### config.mk
export PLATFORM = ihp-sg13g2
export DESIGN_NAME = spi_sample_rx
export DESIGN_NICKNAME = d
export VERILOG_FILES = /design/src/rtl/spi_sample_rx_pkg.sv /design/src/rtl/spi_sample_rx_fifo.sv /design/src/rtl/spi_sample_rx.sv
export SDC_FILE = /design/constraint.sdc
export NUM_CORES = 1
export LEC_CHECK = 0
export BUFFER_PORTS_ARGS = -buffer_cell sg13g2_buf_2
export CAP_MARGIN = 20
export CORE_MARGIN = 20
export CORE_UTILIZATION = 56
export CTS_BUF_LIST = sg13g2_buf_4 sg13g2_buf_8 sg13g2_buf_16
export CTS_CLUSTER_DIAMETER = 30
export DETAILED_ROUTE_END_ITERATION = 10
export GPL_TIMING_DRIVEN = 0
export PLACE_DENSITY = 0.79
export SLEW_MARGIN = 0
export SYNTH_ARGS = -nofsm -noshare
export SYNTH_HDL_FRONTEND = slang
export SYNTH_SLANG_ARGS = --single-unit
### constraint.sdc
create_clock -name clk -period 4.61 [get_ports clk]
set_clock_uncertainty 0.2 [all_clocks]
set_input_delay 0.922 -clock clk [delete_from_list [all_inputs] [get_ports clk]]
set_output_delay 0.922 -clock clk [all_outputs]
set_load 0.005 [all_outputs]
### src/rtl/spi_sample_rx_pkg.sv
// Shared types for the FPGA-to-Pi sample link: sample word types, receiver states
// and the sign-magnitude to two's complement conversion reused by the TX side.
package fx_pkg;

    localparam int SAMPLE_W = 11;

    typedef logic [SAMPLE_W-1:0] sample_sm_t;
    typedef logic [SAMPLE_W-1:0] sample_tc_t;

    typedef enum logic [1:0] {
        IDLE,
        SHIFT,
        DONE
    } rx_state_t;

    // Negative zero falls out as zero because -0 == 0 in two's complement.
    function automatic sample_tc_t sm_to_tc(input sample_sm_t sm);
        sample_tc_t mag_ext;
        mag_ext = {1'b0, sm[SAMPLE_W-2:0]};
        return sm[SAMPLE_W-1] ? -mag_ext : mag_ext;
    endfunction

endpackage

### src/rtl/spi_sample_rx_fifo.sv
// Small synchronous FIFO with push/pop/full/empty; a push into a full FIFO is
// accepted when a pop happens in the same cycle. Shared with the TX side.
module sample_fifo #(
    parameter int WIDTH = 11,
    parameter int DEPTH = 4
) (
    input  logic             clk,
    input  logic             reset,
    input  logic             push,
    input  logic [WIDTH-1:0] push_data,
    input  logic             pop,
    output logic [WIDTH-1:0] pop_data,
    output logic             full,
    output logic             empty
);

    localparam int PTR_W = $clog2(DEPTH);

    logic [WIDTH-1:0] mem [DEPTH];
    logic [PTR_W-1:0] wr_ptr;
    logic [PTR_W-1:0] rd_ptr;
    logic [PTR_W:0]   count;
    logic             do_push;
    logic             do_pop;

    assign full     = (count == (PTR_W+1)'(DEPTH));
    assign empty    = (count == '0);
    assign do_pop   = pop & ~empty;
    assign do_push  = push & (~full | do_pop);
    assign pop_data = empty ? '0 : mem[rd_ptr];

    always_ff @(posedge clk) begin
        if (do_push) begin
            mem[wr_ptr] <= push_data;
        end
    end

    always_ff @(posedge clk or posedge reset) begin
        if (reset) begin
            wr_ptr <= '0;
            rd_ptr <= '0;
            count  <= '0;
        end else begin
            if (do_push) begin
                wr_ptr <= wr_ptr + PTR_W'(1);
            end
            if (do_pop) begin
                rd_ptr <= rd_ptr + PTR_W'(1);
            end
            case ({do_push, do_pop})
                2'b10:   count <= count + (PTR_W+1)'(1);
                2'b01:   count <= count - (PTR_W+1)'(1);
                default: count <= count;
            endcase
        end
    end

endmodule

### src/rtl/spi_sample_rx.sv
// SPI peripheral receiver: oversampled sign-magnitude frames into a sample FIFO.
// Define TWOS_COMP_EN to convert samples to two's complement; otherwise raw words pass through.
module spi_sample_rx
    import fx_pkg::*;
#(
    parameter int DATA_W     = 11,
    parameter int FIFO_DEPTH = 4
) (
    input  logic              clk,
    input  logic              reset,
    input  logic              sclk,
    input  logic              sdi,
    input  logic              ncs,
    input  logic              out_ready,
    output logic              out_valid,
    output logic [DATA_W-1:0] out_data,
    output logic              frame_err,
    output logic              overflow,
    output logic [15:0]       frame_count
);

    localparam int CNT_W = $clog2(DATA_W + 2);
    localparam logic [CNT_W-1:0] CNT_FULL = CNT_W'(DATA_W);
    localparam logic [CNT_W-1:0] CNT_SAT  = CNT_W'(DATA_W + 1);

    logic sclk_s1, sclk_s2, sclk_s3;
    logic ncs_s1, ncs_s2, ncs_s3;
    logic sdi_s1, sdi_s2;
    logic sclk_rise, ncs_rise;

    rx_state_t         state, state_next;
    logic [DATA_W-1:0] shift;
    logic [CNT_W-1:0]  bit_cnt;
    logic              push;
    logic [DATA_W-1:0] conv;

    logic pop, fifo_full, fifo_empty, accept, drop;

    // Synchronizers reset to the idle line levels so no false edge follows reset.
    always_ff @(posedge clk or posedge reset) begin
        if (reset) begin
            {sclk_s1, sclk_s2, sclk_s3} <= 3'b000;
            {ncs_s1, ncs_s2, ncs_s3}    <= 3'b111;
            {sdi_s1, sdi_s2}            <= 2'b00;
        end else begin
            {sclk_s1, sclk_s2, sclk_s3} <= {sclk, sclk_s1, sclk_s2};
            {ncs_s1, ncs_s2, ncs_s3}    <= {ncs, ncs_s1, ncs_s2};
            {sdi_s1, sdi_s2}            <= {sdi, sdi_s1};
        end
    end

    assign sclk_rise = sclk_s2 & ~sclk_s3;
    assign ncs_rise  = ncs_s2 & ~ncs_s3;

    always_ff @(posedge clk or posedge reset) begin
        if (reset) begin
            state <= IDLE;
        end else begin
            state <= state_next;
        end
    end

    // IDLE keys on the ncs level, so a fall that landed during DONE is still taken.
    always_comb begin
        state_next = state;
        case (state)
            IDLE:    if (!ncs_s2) state_next = SHIFT;
            SHIFT:   if (ncs_rise) state_next = DONE;
            DONE:    state_next = IDLE;
            default: state_next = IDLE;
        endcase
    end

    always_comb begin
        push      = 1'b0;
        frame_err = 1'b0;
        if (state == DONE) begin
            if (bit_cnt == CNT_FULL) begin
                push = 1'b1;
            end else begin
                frame_err = 1'b1;
            end
        end
    end

    always_ff @(posedge clk or posedge reset) begin
        if (reset) begin
            shift   <= '0;
            bit_cnt <= '0;
        end else if (state == IDLE) begin
            shift   <= '0;
            bit_cnt <= '0;
        end else if (state == SHIFT && sclk_rise && !ncs_rise) begin
            shift <= {shift[DATA_W-2:0], sdi_s2};
            if (bit_cnt != CNT_SAT) begin
                bit_cnt <= bit_cnt + CNT_W'(1);
            end
        end
    end

`ifdef TWOS_COMP_EN
    logic [DATA_W-1:0] mag_ext;
    assign mag_ext = {1'b0, shift[DATA_W-2:0]};
    assign conv    = shift[DATA_W-1] ? -mag_ext : mag_ext;
`else
    assign conv = shift;
`endif

    sample_fifo #(
        .WIDTH (DATA_W),
        .DEPTH (FIFO_DEPTH)
    ) u_fifo (
        .clk       (clk),
        .reset     (reset),
        .push      (push),
        .push_data (conv),
        .pop       (pop),
        .pop_data  (out_data),
        .full      (fifo_full),
        .empty     (fifo_empty)
    );

    assign out_valid = ~fifo_empty;
    assign pop       = out_valid & out_ready;
    assign accept    = push & (~fifo_full | pop);
    assign drop      = push & fifo_full & ~pop;

    always_ff @(posedge clk or posedge reset) begin
        if (reset) begin
            overflow    <= 1'b0;
            frame_count <= '0;
        end else begin
            overflow    <= overflow | drop;
            frame_count <= frame_count + 16'(accept);
        end
    end

endmodule

### ihp-sg13g2_excerpts/config.mk
# Some lines of ihp-sg13g2/config.mk
# The design's config.mk overrides what is set with ?=.
export DONT_USE_CELLS += \
sg13g2_lgcp_1 \
sg13g2_sighold \
sg13g2_slgcp_1 \
sg13g2_dfrbp_2
export IO_PLACER_V ?= Metal2
export IO_PLACER_H ?= Metal3
export MIN_ROUTING_LAYER    ?= Metal2
export MAX_ROUTING_LAYER    ?= Metal5
### ihp-sg13g2_excerpts/tech.lef
# Some lines of ihp-sg13g2/lef/sg13g2_tech.lef
LAYER Metal1
  TYPE ROUTING ;
  DIRECTION HORIZONTAL ;
  PITCH 0.42 ;
  WIDTH 0.16 ;
END Metal1
LAYER Metal2
  TYPE ROUTING ;
  DIRECTION VERTICAL ;
  PITCH 0.48 ;
  WIDTH 0.20 ;
END Metal2
LAYER Metal3
  TYPE ROUTING ;
  DIRECTION HORIZONTAL ;
  PITCH 0.42 ;
  WIDTH 0.20 ;
END Metal3
LAYER Metal4
  TYPE ROUTING ;
  DIRECTION VERTICAL ;
  PITCH 0.48 ;
  WIDTH 0.20 ;
END Metal4
LAYER Metal5
  TYPE ROUTING ;
  DIRECTION HORIZONTAL ;
  PITCH 0.42 ;
  WIDTH 0.20 ;
END Metal5
# Some lines of ihp-sg13g2/lef/sg13g2_stdcell.lef
SITE CoreSite
  CLASS CORE ;
  SIZE 0.48 BY 3.78 ;
END CoreSite
### ihp-sg13g2_excerpts/setRC.tcl
# Some lines of ihp-sg13g2/setRC.tcl
# Resistance in kohm and capacitance in pF, per um of wire. Final timing uses extracted values instead.
set_layer_rc -layer Metal2 -resistance 2.53519E-03 -capacitance 1.69121E-04
set_layer_rc -layer Metal3 -resistance 1.54329E-03 -capacitance 1.82832E-04
set_layer_rc -layer Metal4 -resistance 6.31424E-04 -capacitance 1.66454E-04
set_layer_rc -layer Metal5 -resistance 6.84051E-04 -capacitance 8.57431E-05
set_wire_rc -signal -resistance 2.07259E-03 -capacitance 1.73072E-04
set_wire_rc -clock -resistance 2.48603E-03 -capacitance 1.44812E-04
### ihp-sg13g2_excerpts/cells.lib
/* Excerpt of the cell library that the flow read, with its values unchanged. It holds, for a
   selection of cell families, the type with the most total area after synthesis (run 1). Some cells
   of the worst setup path after synthesis (run 1) are included. Delay tables are given for some
   arcs of that path, cut to the rows and columns near its slews and loads. Of an arc's conditions,
   only those that set its delay on the path are kept. The other tables are samples, cut to their
   first index points. Other cells, attributes and tables are omitted. */
/* ihp-sg13g2/lib/sg13g2_stdcell_typ_1p20V_25C.lib */
library (sg13g2_stdcell_typ_1p20V_25C) {
  delay_model : table_lookup;
  capacitive_load_unit (1,pf);
  leakage_power_unit : "1pW";
  time_unit : "1ns";
  voltage_unit : "1V";
  nom_temperature : 25;
  nom_voltage : 1.2;
  operating_conditions (sg13g2_stdcell_typ_1p20V_25C) {
    process : 1;
    temperature : 25;
    voltage : 1.2;
  }
  lu_table_template (TIMING_DELAY_7x7ds1) {
    variable_1 : input_net_transition;
    variable_2 : total_output_net_capacitance;
  }
  power_lut_template (passive_POWER_7x1ds1) {
    variable_1 : input_transition_time;
  }
  cell (sg13g2_buf_1) {
    area : 7.2576;
    pin (X) {
      direction : "output";
      function : "A";
      max_capacitance : 0.3;
      timing () {
        related_pin : "A";
        timing_sense : positive_unate;
        timing_type : combinational;
        cell_fall (TIMING_DELAY_7x7ds1) {
          index_1 ("0.0186, 0.0966");
          index_2 ("0.0234, 0.039");
          values ( \
            "0.107891, 0.142774", \
            "0.142136, 0.177085" \
          );
        }
      }
    }
    pin (A) {
      direction : "input";
      capacitance : 0.00226339;
    }
  }
  cell (sg13g2_buf_4) {
    area : 14.5152;
    pin (X) {
      direction : "output";
      function : "A";
      max_capacitance : 1.2;
      timing () {
        related_pin : "A";
        timing_sense : positive_unate;
        timing_type : combinational;
        cell_rise (TIMING_DELAY_7x7ds1) {
          index_1 ("0.0186, 0.0966");
          index_2 ("0.001, 0.0936");
          values ( \
            "0.0708627, 0.146472", \
            "0.112562, 0.189354" \
          );
        }
      }
    }
    pin (A) {
      direction : "input";
      capacitance : 0.00370215;
    }
  }
  cell (sg13g2_dfrbpq_1) {
    area : 48.9888;
    cell_leakage_power : 510.516;
    pin (Q) {
      direction : "output";
      function : "IQ";
      max_capacitance : 0.3;
    }
    pin (CLK) {
      direction : "input";
      capacitance : 0.00276968;
      internal_power () {
        rise_power (passive_POWER_7x1ds1) {
          index_1 ("0.0186, 0.0966");
          values ( \
            "0.0110468, 0.0106605" \
          );
        }
      }
    }
    pin (D) {
      direction : "input";
      capacitance : 0.00141962;
    }
    pin (RESET_B) {
      direction : "input";
      capacitance : 0.00508666;
    }
    ff (IQ,IQN) {
      clear : "RESET_B'";
      clocked_on : "CLK";
      next_state : "D";
    }
  }
  cell (sg13g2_mux2_1) {
    area : 18.144;
    cell_leakage_power : 246.339;
    pin (X) {
      direction : "output";
      function : "(!S*A0)+(S*A1)";
      max_capacitance : 0.3;
      timing () {
        related_pin : "S";
        timing_sense : negative_unate;
        timing_type : combinational;
        when : "(A0 * !A1)";
        cell_fall (TIMING_DELAY_7x7ds1) {
          index_1 ("0.0186, 0.0966");
          index_2 ("0.001, 0.0234");
          values ( \
            "0.138607, 0.204684", \
            "0.171992, 0.237997" \
          );
        }
      }
    }
    pin (A0) {
      direction : "input";
      capacitance : 0.00278055;
    }
    pin (A1) {
      direction : "input";
      capacitance : 0.00288461;
    }
    pin (S) {
      direction : "input";
      capacitance : 0.00505031;
    }
  }
  cell (sg13g2_nand2_1) {
    area : 7.2576;
    cell_leakage_power : 81.2456;
    pin (Y) {
      direction : "output";
      function : "!(A*B)";
      max_capacitance : 0.3;
    }
    pin (A) {
      direction : "input";
      capacitance : 0.00288593;
    }
    pin (B) {
      direction : "input";
      capacitance : 0.00297812;
    }
  }
  cell (sg13g2_nand3b_1) {
    area : 12.7008;
    pin (Y) {
      direction : "output";
      function : "!(!A_N*B*C)";
      max_capacitance : 0.3;
      timing () {
        related_pin : "C";
        timing_sense : negative_unate;
        timing_type : combinational;
        cell_rise (TIMING_DELAY_7x7ds1) {
          index_1 ("0.0186, 0.0966");
          index_2 ("0.001, 0.0234");
          values ( \
            "0.0315096, 0.0961214", \
            "0.0621269, 0.139847" \
          );
        }
      }
    }
    pin (A_N) {
      direction : "input";
      capacitance : 0.00222256;
    }
    pin (B) {
      direction : "input";
      capacitance : 0.00297309;
    }
    pin (C) {
      direction : "input";
      capacitance : 0.00298984;
    }
  }
  cell (sg13g2_nor2_2) {
    area : 10.8864;
    pin (Y) {
      direction : "output";
      function : "!(A+B)";
      max_capacitance : 0.3;
      timing () {
        related_pin : "B";
        timing_sense : negative_unate;
        timing_type : combinational;
        cell_fall (TIMING_DELAY_7x7ds1) {
          index_1 ("0.0966, 0.174, 0.3294");
          index_2 ("0.0234, 0.039");
          values ( \
            "0.0870498, 0.10944", \
            "0.112864, 0.141504", \
            "0.150354, 0.188545" \
          );
        }
      }
    }
    pin (A) {
      direction : "input";
      capacitance : 0.00580332;
    }
    pin (B) {
      direction : "input";
      capacitance : 0.00560432;
    }
  }
  cell (sg13g2_nor4_2) {
    area : 21.7728;
    pin (Y) {
      direction : "output";
      function : "!(A+B+C+D)";
      max_capacitance : 0.6;
      timing () {
        related_pin : "D";
        timing_sense : negative_unate;
        timing_type : combinational;
        cell_rise (TIMING_DELAY_7x7ds1) {
          index_1 ("0.0966, 0.174, 0.3294");
          index_2 ("0.001, 0.0468, 0.078");
          values ( \
            "0.0865372, 0.365531, 0.550956", \
            "0.10441, 0.392836, 0.578081", \
            "0.129409, 0.45039, 0.636735" \
          );
        }
      }
    }
    pin (A) {
      direction : "input";
      capacitance : 0.00575888;
    }
    pin (B) {
      direction : "input";
      capacitance : 0.00571716;
    }
    pin (C) {
      direction : "input";
      capacitance : 0.00567206;
    }
    pin (D) {
      direction : "input";
      capacitance : 0.00553397;
    }
  }
  cell (sg13g2_xnor2_1) {
    area : 14.5152;
    cell_leakage_power : 194.767;
    pin (Y) {
      direction : "output";
      function : "!(A^B)";
      max_capacitance : 0.3;
    }
    pin (A) {
      direction : "input";
      capacitance : 0.00562179;
    }
    pin (B) {
      direction : "input";
      capacitance : 0.00508831;
    }
  }
}
# Yosys cells after proc, flatten, opt, wreduce, memory -nomap -nowiden

Memories as Yosys holds them, arrays and structs flattened.
Index checks and enable logic that the tools add are counted.

Bits in registers: 49
RAM bits: 44
Input bits: 6
Output and inout port bits: 30
Word-level logic and storage cells: 74
Memories kept: 1

Memory list:

| name       | depth | width | read ports | clocked after memory_dff | write ports | RTL line                 | source |
|---|---|---|---|---|---|---|---|
| u_fifo.mem | 4     | 11    | 1          | 0                        | 1           | spi_sample_rx_fifo.sv:19 | `logic [WIDTH-1:0] mem [DEPTH];` |

Add/sub/neg operators: 6
Equal/unequal tests: 9
Muxes and demuxes: 16
Bitwise logic cells: 16
Reductions and logical operators: 10

Operator list:

| cell                | count |
|---|---|
| $mux 11             | 3 |
| $add 16x1->16       | 1 |
| $mux 4              | 3 |
| $and 1x1->1         | 8 |
| $mux 1              | 6 |
| $pmux 3 s2          | 1 |
| $reduce_bool 2->1   | 3 |
| $not 1->1           | 5 |
| $add 2x1->2 const B | 2 |
| $add 4x1->4 const B | 1 |
| $eq 2x1->1 const B  | 2 |
| $eq 2x2->1 const B  | 2 |
| $eq 4x4->1 const B  | 1 |
| $mux 2              | 2 |
| $ne 2x2->1 const B  | 2 |
| $ne 4x4->1 const B  | 1 |
| $pmux 2 s2          | 1 |
| $reduce_and 2->1    | 2 |
| $add 3x1->3 const B | 1 |
| $eq 3x3->1 const B  | 1 |
| $logic_not 3->1     | 1 |
| $or 1x1->1          | 3 |
| $sub 3x1->3 const B | 1 |
| $logic_and 1x1->1   | 2 |
| other kinds (2)     | 2 |

# Longest topological paths before layout

Gate-level depths: netlist (run 1).

Word-level depth: 8
Mapped depth: 7
Gate-level depth less buffers: 5

# Cells and area by module

Synthesis (run 1) repeated with hierarchy kept, for this count alone.

Cells, all modules: 336
Area, all modules: 7689.4 um^2

By module, submodules not included:

| module        | times used | cells an instance | area an instance (um^2) | seq. area each (um^2) |
|---|---|---|---|---|
| sample_fifo   | 1          | 166               | 4352.7                  | 2498.4 |
| spi_sample_rx | 1          | 170               | 3336.7                  | 2057.5 |

# Worst setup path before layout (run 1)

No wires, ideal clock.

Kind: input-to-reg
Start: input out_ready
End: memory u_fifo.mem[1][1]
Library setup time: 122 ps
Arrival time: 1743 ps
Required time: 4288 ps
Setup slack: 2546 ps
Stages: 6
Buffers on the path: 2
Cell sequence: buf_1 -> nor4_2 -> nor2_2 -> nand3b_1 -> buf_4 -> mux2_1

Cells in the longest elaborated chain, start to end: 6

Ends and longest elaborated chain:

| element                      | RTL line                 | source |
|---|---|---|
| start, declared              | spi_sample_rx.sv:14      | `input logic out_ready,` |
| $and 1x1->1                  | spi_sample_rx.sv:124     | `assign pop = out_valid & out_ready;` |
| $and 1x1->1                  | spi_sample_rx_fifo.sv:28 | `assign do_pop = pop & ~empty;` |
| $or 1x1->1                   | spi_sample_rx_fifo.sv:29 | `assign do_push = push & (~full \| do_pop);` |
| $and 1x1->1                  | spi_sample_rx_fifo.sv:29 |  |
| $mux 1                       | spi_sample_rx_fifo.sv:33 | `if (do_push) begin` |
| $mux 1 (implied by the code) | spi_sample_rx_fifo.sv:34 | `mem[wr_ptr] <= push_data;` |
| end, declared                | spi_sample_rx_fifo.sv:19 |  |

Every way passes these cells.

# Worst setup path after layout (run 1)

Start: register u_fifo.rd_ptr[0]
End: output out_data[9]

Cells in the longest elaborated chain, start to end: 2

Ends and longest elaborated chain:

| element                | RTL line                 | source |
|---|---|---|
| start, declared        | spi_sample_rx_fifo.sv:21 | `logic [PTR_W-1:0] rd_ptr;` |
| start signal, assigned | spi_sample_rx_fifo.sv:48 | `rd_ptr <= rd_ptr + PTR_W'(1);` |
| $mem_v2 4x11           | --                       |  |
| $mux 11                | spi_sample_rx_fifo.sv:30 | `assign pop_data = empty ? '0 : mem[rd_ptr];` |
| end, declared          | spi_sample_rx.sv:16      | `output logic [DATA_W-1:0] out_data,` |

Every way passes these cells.

# The excerpt's cells in the synthesized netlist (run 1)

Instances and area:

| library cell     | count | area of all instances (um^2) |
|---|---|---|
| dfrbpq_1         | 93    | 4556.0 |
| mux2_1           | 45    | 816.5 |
| xnor2_1          | 20    | 290.3 |
| nand2_1          | 31    | 225.0 |
| buf_1            | 8     | 58.1 |
| buf_4            | 4     | 58.1 |
| nand3b_1         | 2     | 25.4 |
| nor4_2           | 1     | 21.8 |
| nor2_2           | 1     | 10.9 |
| other types (22) | 111   | 1351.7 |
| all cells        | 316   | 7413.6 |

# Worst setup path after synthesis (run 1), arc by arc

No wires, ideal clock.

Kind: input-to-reg
Arrival at the input port: 0.9220 ns

Arc by arc:

| library cell | timing arc | edge in and out | input slew (ns) | load capacitance (pF) | arc delay (ns) |
|---|---|---|---|---|---|
| buf_1        | A->X       | fall->fall      | 0.0000          | 0.0313                | 0.1174 |
| nor4_2       | D->Y       | fall->rise      | 0.1033          | 0.0173                | 0.1875 |
| nor2_2       | B->Y       | rise->fall      | 0.2096          | 0.0273                | 0.1291 |
| nand3b_1     | C->Y       | fall->rise      | 0.0897          | 0.0090                | 0.0866 |
| buf_4        | A->X       | rise->rise      | 0.0688          | 0.0510                | 0.1389 |
| mux2_1       | S->X       | rise->fall      | 0.0678          | 0.0014                | 0.1609 |

Arrival time: 1.7425 ns
Required time: 4.2881 ns
Setup slack: 2.5456 ns

==> results of run 1 <==
## worst paths after layout
kind / startpoint / endpoint / slack [ns] / cells past startpoint
setup / recovery: u_fifo.rd_ptr[0] / out_data[9] / 1.71 / 6
hold / removal: sclk_s1 / sclk_s2 / -0.0006 / 0
setup reg to reg: state[1] / u_fifo.mem[2][7] / 2.72 / 8
hold reg to reg: sclk_s1 / sclk_s2 / -0.0006 / 0
max in group asynchronous: reset / ncs_s2 / 3.05 / 5
min in group asynchronous: reset / frame_count[9] / 0.64 / 3
## state kept, by name, indices dropped and copies added (netlist names), 2 cells and up
register / flops
bit_cnt: 4
u_fifo.wr_ptr: 2
u_fifo.mem: 44
u_fifo.count: 3
state: 2
conv: 11
frame_count: 16
u_fifo.rd_ptr: 2
## worst register-to-register path, stage by stage, from the launching register on
cell,delay (ns)
dfrbpq_1,0.23
nand2b_1,0.13
or3_1,0.17
buf_4,0.09
nor2_2,0.17
nand3b_1,0.23
buf_4,0.14
buf_1,0.22
mux2_1,0.19
## placed cells by master (no fill, tap or decap), drive strengths merged
cell,n
a21o,2
a21oi,13
a221oi,1
a22oi,1
and2,3
and3,2
and4,2
buf,88
dfrbpq,93
dlygate4sd3,2
inv,13
mux2,45
mux4,11
nand2,31
nand2b,3
nand3,12
nand3b,2
nand4,7
nor2,13
nor2b,12
nor3,5
nor4,2
o21ai,4
or3,1
tiehi,44
xnor2,20
xor2,5
## per-layer routing
layer	vias up	part of all wire, %
Metal1	1389	-
Metal2	1158	55
Metal3	36	43
Metal4	0	2.0
Metal5	-	0
## cells by family after synthesis
logic type,synth area share [%]
other,0.09790
flip-flops,61.45
AO/OA/AOI/OAI,2.765
AND/OR/NAND/NOR,11.45
buffers and inverters,2.668
multiplexers,16.67
XOR/XNOR,4.895
## report_power, final
part / total, mW / internal [mW] / switching (mW)
logic: 0.173 / 0.114 / 0.0592
registers: 1.11 / 1.11 / 0.00757
clock network: 0.764 / 0.532 / 0.231
## timing repair
action,4_1_cts,5_1_grt
gates resized for setup,0,0
hold buffers,2,0
endpoints found under the hold margin,2,0
## area by class of cell
type / instances / area [um^2] / share of cell area [%]
inverters: 10 / 54.43 / 0.6059
repair buffers: 58 / 500.8 / 5.575
multi-input cells: 197 / 2653 / 29.53
clock buffers: 17 / 740.3 / 8.241
flip-flops and latches: 93 / 4556 / 50.72
plain buffers: 15 / 143.3 / 1.596
tie cells: 44 / 319.3 / 3.555
clock inverters: 3 / 16.33 / 0.1818
==> impl_metrics.yaml, run 1 <==
sta:
  postLayoutSetupSlackWorst_ns: 1.708
  finalMaxSlewViolations: 0
  min_period_over_period_pct: 62.95
  setup_viol_count_final: 0
  drv_fanout: 1
  fin_hold_ws_ns: -0.0005609
  tightest_slew_ns: 0.3811
  slew_headroom_pct: 84.80
  period_needed_ns: 2.902
  hold_viol_final: 1
  grt_setup_unrepaired: "false"
  tns_ns: 0
  max_freq_mhz: 344.6
grt:
  grtUsagemetal2_pct: 16.90
  grt_antenna_before_repair: 0
  grt_max_degree: 17
  grtUsageTotal_pct: 6.556
  globalRoutemetal3Util_pct: 10.15
  grt_pass1_vias: 2832
  overflow: 0
  use_metal4_pct: 0
  grt_pass1_wl_um: 17650
  busiest_layer: "Metal2"
die:
  die-area_um2: 24040
  core_region_area_um2: 12580
  fp.dieW_um: 155.1
  fp-row-count: 29
  initial_utilization_pct: 58.95
  pin_count: 36
  die_height_um: 155.1
  nWellTaps: 0
finish:
  final.fill_count: 526
  syn_to_final_growth_pct: 21.17
  fin_area_um2: 8983
  fin_nets: 442
  diodes: 0
  final_core_util_pct: 71.43
  finalNonFillerCells: 437
  drive_gt1_share_pct: 13.96
route:
  viasPerCell: 5.911
  metal4_length_um: 212
  postRouteAntennaNets: 0
  wirelength_um: 10820
  drtIter0Drc: 98
  wl_per_cell_um: 24.76
  metal3_length_um: 4694
  dr.pass1.iters: 4
  num_vias: 2583
  metal2_length_um: 5915
  drc: 0
clock_network:
  cts_root_buf: "buf_4"
  clock_path_buffers: 2
  cts.sinks: 93
  clock_latency_ns: 0.46
  clkTransAtPathRegs_ns: 0.04
  cts_tree: "done"
  cts_setup_buffers: 0
  numCtsBuffers: 17
  htreeDepth: 4
pwr:
  powerDensity_nw_per_um2: 228.3
  power_mw: 2.051
  vdd_ir_drop_max_mv: 4.179
  p_leak_nw: 287.0
setup_path:
  crit_path_end_kind: "output port"
  cp_slowest_cell: "buf_1"
  cp_cell_sequence: "buf_1 > buf_2 > buf_1 > mux4_1 > nor2b_1 > buf_2"
  worstSetupPathType: "reg2out"
  worstPathMaxFanout: 8
  cp.arrival_ns: 1.78
  crit_family: "buffers and inverters"
  critPathBufInv: 4
  cpPeakStageDelay_ns: 0.33
  required_ns: 3.49
  startpoint_type: "flip-flop"
run_status:
  status: "finished with violations"
  violations: "negative hold slack, max-fanout violations"
placement:
  dp_worst_setup_slack_ns: 2.018
  post-dp-hpwl_um: 8228
  place_congestion: 0.5051
  io_buffers: 34
  postPlaceCellArea_um2: 8194
  dp_cells: 415
synth:
  netlist_area_um2: 7414
  synth_top_cell_by_area: "dfrbpq_1"
  syn_avg_cell_area_um2: 23.46
  synth_seq_area_share_pct: 61.45
  synthTopCellsByCount: "dfrbpq_1 (93), mux2_1 (45), nand2_1 (31)"
  netlist.area_leader.share_pct: 61.45
  synthTopCellsByArea: "dfrbpq_1 (61%), mux2_1 (11%), mux4_1 (5.7%), xnor2_1 (3.9%), nand2_1 (3.0%)"
  synthFlopType: "dfrbpq_1"
  ys_warn_count: 1
  synth.most_common_cell: "dfrbpq_1"
  ys_types: 31
  synthCells: 316
  synth-seq-cells: 93
job:
  max-cap-violations: 0
worst_hold_path:
  hp-class: "reg2reg"
Power figures use the tool's default switching activity.
==> inputs of run 2 (changes only) <==
Settings changed: ABC_AREA from default to 1.
Clock period 4.61 ns to 2.8 ns, I/O delays scaled along.
==> run 2 against run 1 <==
  * The run ends with max-fanout violations unresolved
  * Global-route usage is 1.0 points higher
  * First-iteration DRC count grew 76%
  * Hold slack gained 0.0014 ns
  * Count of clock-buffer cells in the layout unchanged
  * Sequential power grew 75%
  * Critical path depth is 1 higher
  * Via count increased by 24%
  * Total power is 87% higher
  * Wire length is 19% higher
  * Non-clock buffer count grew 16
  * Critical path type unchanged
  * Largest cell class unchanged
  * Largest power group unchanged
==> impl_metrics.yaml, run 2 <==
route:
  wirelength_um: 12830
  dr.pass1.iters: 4
  drc: 0
  metal3_length_um: 5413
  metal2_length_um: 7050
  num_vias: 3196
  metal4_length_um: 363
  wl_per_cell_um: 22.50
  postRouteAntennaNets: 0
  viasPerCell: 5.607
  drtIter0Drc: 172
sta:
  hold_viol_final: 0
  tns_ns: 0
  drv_fanout: 1
  grt_setup_unrepaired: "false"
  setup_viol_count_final: 0
  max_freq_mhz: 436.3
  postLayoutSetupSlackWorst_ns: 0.5082
  tightest_slew_ns: 0.3359
  min_period_over_period_pct: 81.85
  slew_headroom_pct: 86.60
  period_needed_ns: 2.292
  finalMaxSlewViolations: 0
pwr:
  vdd_ir_drop_max_mv: 8.640
  power_mw: 3.834
  powerDensity_nw_per_um2: 419.0
  p_leak_nw: 276.8
die:
  pin_count: 36
  fp.dieW_um: 155.6
  die_height_um: 155.6
  fp-row-count: 29
  die-area_um2: 24200
  core_region_area_um2: 12630
  nWellTaps: 0
  initial_utilization_pct: 59.21
synth:
  synthTopCellsByArea: "dfrbpq_1 (61%), o21ai_1 (8.6%), nand2_1 (5.8%), inv_1 (4.1%), nand3_1 (3.5%)"
  netlist.area_leader.share_pct: 60.93
  synth_seq_area_share_pct: 60.93
  synth.most_common_cell: "dfrbpq_1"
  ys_types: 25
  synth-seq-cells: 93
  syn_avg_cell_area_um2: 16.99
  synthFlopType: "dfrbpq_1"
  synthTopCellsByCount: "dfrbpq_1 (93), o21ai_1 (71), nand2_1 (60)"
  synthCells: 440
  ys_warn_count: 1
  synth_top_cell_by_area: "dfrbpq_1"
  netlist_area_um2: 7477
placement:
  dp_worst_setup_slack_ns: 0.3350
  post-dp-hpwl_um: 9341
  dp_cells: 544
  io_buffers: 35
  place_congestion: 0.5048
setup_path:
  r2r_end: "frame_count[15]"
  worstPathMaxFanout: 8
  worstSetupPathType: "reg2out"
  r2r_cells: 13
  startpoint_type: "flip-flop"
  crit_path_end_kind: "output port"
  cp-endpoint: "out_data[7]"
  cp.arrival_ns: 1.53
  r2r-start: "bit_cnt[0]"
  r2r_slack_ns: 0.63
  cp-startpoint: "u_fifo.count[0]"
  required_ns: 2.04
clock_network:
  clkTransAtPathRegs_ns: 0.04
  clock_path_buffers: 2
  cts_tree: "done"
  numCtsBuffers: 17
  cts_root_buf: "buf_4"
  clock_latency_ns: 0.46
  cts.sinks: 93
  htreeDepth: 4
  ctsResizeCount: 0
finish:
  top_register: "u_fifo.mem"
  drive_gt1_share_pct: 11.05
  fin_nets: 575
  layout_commonest_cell: "dfrbpq_1"
  finalNonFillerCells: 570
  diodes: 0
  largest_register_ffs: 44
  syn_to_final_growth_pct: 22.37
  final.fill_count: 550
  final_cell_mix: "dfrbpq_1 (93), o21ai_1 (71), inv_1 (60), nand2_1 (60), buf_1 (48)"
grt:
  grt_pass1_vias: 3375
  overflow: 0
  grt_antenna_before_repair: 0
  grt_max_degree: 17
  grtUsageTotal_pct: 7.594
  grt_pass1_wl_um: 20970
worst_hold_path:
  hp-class: "reg2reg"
job:
  max-cap-violations: 0
run_status:
  status: "finished with violations"
  violations: "max-fanout violations"
run 2: cell type report:
class	instances	area [um^2]	area share, %
clock inverter	3	16.33	0.1785
inverter	58	317.5	3.470
buffer	22	159.7	1.745
tie	44	319.3	3.490
clock buffer	17	740.3	8.090
multi-input combinational	266	2437	26.63
timing repair buffer	67	604.2	6.603
sequential	93	4556	49.79
run 2: worst min path at each step:
stage,startpoint,to,slack [ns],depth (start not counted)
4_1_cts,ncs_s1,ncs_s2,0.002,0
6_report,ncs_s1,ncs_s2,0.0008,0
5_1_grt,ncs_s1,ncs_s2,0.008,0
2_1_floorplan,ncs_s1,ncs_s2,-0.02,0
3_3_place_gp,sclk_s1,sclk_s2,-0.02,0
3_5_place_dp,sclk_s1,sclk_s2,-0.02,0
run 2: cell families (layout without fill, tap and decap cells):
family / count (synthesis) / count (layout) / synth area share (%)
AND/OR/NAND/NOR: 145 / 145 / 16.36
AO/OA/AOI/OAI: 103 / 103 / 12.67
flip-flops: 93 / 93 / 60.93
buffers and inverters: 80 / 167 / 6.382
XOR/XNOR: 17 / 17 / 3.300
other: 1 / 44 / 0.09707
multiplexers: 1 / 1 / 0.2669
run 2: per-stage QoR:
step / area (um^2) / utilization (%) / hold slack, ns
after floorplan: 7789 / - / -0.01642
after global placement: 8107 / 64.20 / -0.01526
after detailed placement: 8295 / 65.69 / -0.01578
after CTS: 9134 / 72.33 / 0.002134
after global routing: 9150 / 72.46 / 0.008078
final: 9150 / 72.46 / 0.0008409
run 2: report_power, final:
group	switching, mW	internal (mW)
registers	0.0415	1.90
clock network	0.390	0.877
logic	0.387	0.237
run 2: routing by layer:
metal	vias up	GRT usage (%)	share of wire (%)
Metal5	-	0	0
Metal3	80	11.80	42
Metal4	0	0	2.8
Metal2	1411	19.50	55
Metal1	1705	-	-
run 2: critical path, stage by stage, from the launching register on:
cell and delay (ns):
dfrbpq_1 0.20, nor2_1 0.14, inv_1 0.07, nor2_1 0.15, buf_1 0.14, buf_1 0.19, a21oi_1 0.08, buf_2 0.10
run 2: timing repair:
| item | in CTS | in global routing |
|---|---|---|
| hold endpoints to repair | 5 | 1 |
| setup buffers | 0 | 0 |
| hold buffers | 5 | 1 |
==> inputs of run 3 (changes only) <==
Clock period 2.8 ns to 2.34 ns, I/O delays scaled along.
==> run 3 against run 2 <==
  * The run still ends with max-fanout violations unresolved
  * Highest routed layer is now Metal5
  * Count of clock-buffer cells in the layout unchanged
  * Worst setup slack worse by 0.33 ns
  * Critical path depth is 7 higher
  * Non-clock buffer count is 1 higher
==> impl_metrics.yaml, run 3 (synthesis results as in run 2) <==
run_status:
  status: "finished with violations"
  violations: "max-fanout violations"
route:
  viasPerCell: 5.601
  dr.pass1.iters: 4
  drc: 0
  wl_per_cell_um: 22.55
  postRouteAntennaNets: 0
  drtIter0Drc: 152
  num_vias: 3198
  wirelength_um: 12880
die:
  die-area_um2: 24200
  initial_utilization_pct: 59.21
  nWellTaps: 0
  core_region_area_um2: 12630
  die_height_um: 155.6
  fp.dieW_um: 155.6
  fp-row-count: 29
  pin_count: 36
pwr:
  powerDensity_nw_per_um2: 501.2
  p_leak_nw: 275.6
  vdd_ir_drop_max_mv: 10.32
setup_path:
  r2r_cells: 14
  r2r-start: "bit_cnt[0]"
  cp.arrival_ns: 2.31
  crit_path_end_kind: "flip-flop"
  worstSetupPathType: "reg2reg"
  required_ns: 2.49
  r2r_end: "frame_count[15]"
  worstPathMaxFanout: 4
  r2r_slack_ns: 0.18
  startpoint_type: "flip-flop"
worst_hold_path:
  hp-class: "reg2reg"
  hold_end: "ncs_s2"
  whs_path_depth: 0
  min_from: "ncs_s1"
clock_network:
  clock_path_buffers: 2
  cts.sinks: 93
  numCtsBuffers: 17
  cts_root_buf: "buf_4"
  htreeDepth: 4
  clkTransAtPathRegs_ns: 0.04
  cts_tree: "done"
  clock_latency_ns: 0.46
sta:
  min_period_over_period_pct: 92.29
  tightest_slew_ns: 0.3368
  max_freq_mhz: 463.1
  hold_viol_final: 0
  setup_viol_count_final: 0
  slew_headroom_pct: 86.57
  fin_hold_ws_ns: 0.0008198
  drv_fanout: 1
  finalMaxSlewViolations: 0
  period_needed_ns: 2.160
  grt_setup_unrepaired: "true"
placement:
  io_buffers: 35
  postPlaceCellArea_um2: 8295
  place_congestion: 0.5048
  post-dp-hpwl_um: 9341
finish:
  final_core_util_pct: 72.59
  drive_gt1_share_pct: 11.38
  largest_register_ffs: 44
  final_cell_mix: "dfrbpq_1 (93), o21ai_1 (71), inv_1 (60), nand2_1 (60), buf_1 (47)"
  fin_area_um2: 9166
  diodes: 0
  syn_to_final_growth_pct: 22.59
  fin_nets: 576
  top_register: "u_fifo.mem"
  final.fill_count: 552
  layout_commonest_cell: "dfrbpq_1"
job:
  max-cap-violations: 0
grt:
  grt_pass1_wl_um: 21000
  grt_antenna_before_repair: 0
  grt_pass1_vias: 3378
  overflow: 0
  grtUsageTotal_pct: 7.602
  grt_max_degree: 17
run 3: changes by cell type in the layout (fill, tap and decap cells not counted):
cell | before | now
buf_1 | 48 | 47
buf_2 | 35 | 36
buf_4 | 1 | 2
run 3: critical path: stages, from the launching register on:
cell and delay, ns:
dfrbpq_1 0.23, nand2_2 0.09, nor2_2 0.08, nand2_2 0.09, nor3_2 0.14, nand4_1 0.15
buf_4 0.11, nor3_2 0.09, nand3_1 0.18, nor3_2 0.15, nand3_1 0.22, nor2_1 0.12
nand3_1 0.10, nand2_1 0.05, nand2_1 0.05
run 3: power breakdown:
| group | switching (mW) | internal [mW] | total, mW |
|---|---|---|---|
| Sequential | 0.0485 | 2.27 | 2.32 |
| Clock | 0.469 | 1.05 | 1.52 |
| Combinational | 0.467 | 0.285 | 0.752 |
| Total | 0.985 | 3.61 | 4.59 |
run 3: worst max-delay path by stage:
stage	cells after the start	endpoint	start	slack, ns
6_report	14	frame_count[15]	bit_cnt[0]	0.18
5_1_grt	14	frame_count[15]	bit_cnt[0]	-0.007
4_1_cts	7	out_data[7]	u_fifo.count[0]	0.13
3_5_place_dp	14	frame_count[15]	out_ready	-0.03
3_3_place_gp	13	frame_count[15]	out_ready	0.04
2_1_floorplan	12	frame_count[15]	out_ready	0.30
run 3: area by class of cell:
class | instances | area [um^2] | area share (%)
clock inverters | 3 | 16.33 | 0.1781
multi-input cells | 266 | 2437 | 26.58
flip-flops and latches | 93 | 4556 | 49.70
tie cells | 44 | 319.3 | 3.484
inverters | 58 | 317.5 | 3.464
clock buffers | 17 | 740.3 | 8.076
plain buffers | 22 | 159.7 | 1.742
repair buffers | 68 | 620.5 | 6.770
run 3: per-stage QoR:
step	TNS (ns)	setup WS, ns	total power [mW]	std cells
3_3_place_gp	0	0.03837	3.010	518
5_1_grt	-0.006666	-0.006666	4.776	571
2_1_floorplan	0	0.2980	2.790	483
4_1_cts	0	0.1322	4.611	570
3_5_place_dp	-0.05014	-0.03303	3.078	544
6_report	0	0.1805	4.594	571
run 3: layer usage:
metal / global-route usage, % / part of all wire [%] / up-vias / wire length, um
Metal1: - / - / 1706 / -
Metal2: 19.54 / 55 / 1418 / 7103
Metal3: 11.80 / 42 / 72 / 5457
Metal4: 0 / 2.4 / 2 / 314
Metal5: 0 / 0.016 / - / 2
run 3: what timing repair did:
item / 4_1_cts / 5_1_grt
hold buffers: 6 / 0
resized for setup: 0 / 1
endpoints found under the setup margin: 0 / 10
hold endpoints to repair: 6 / 0
setup buffers: 0 / 1
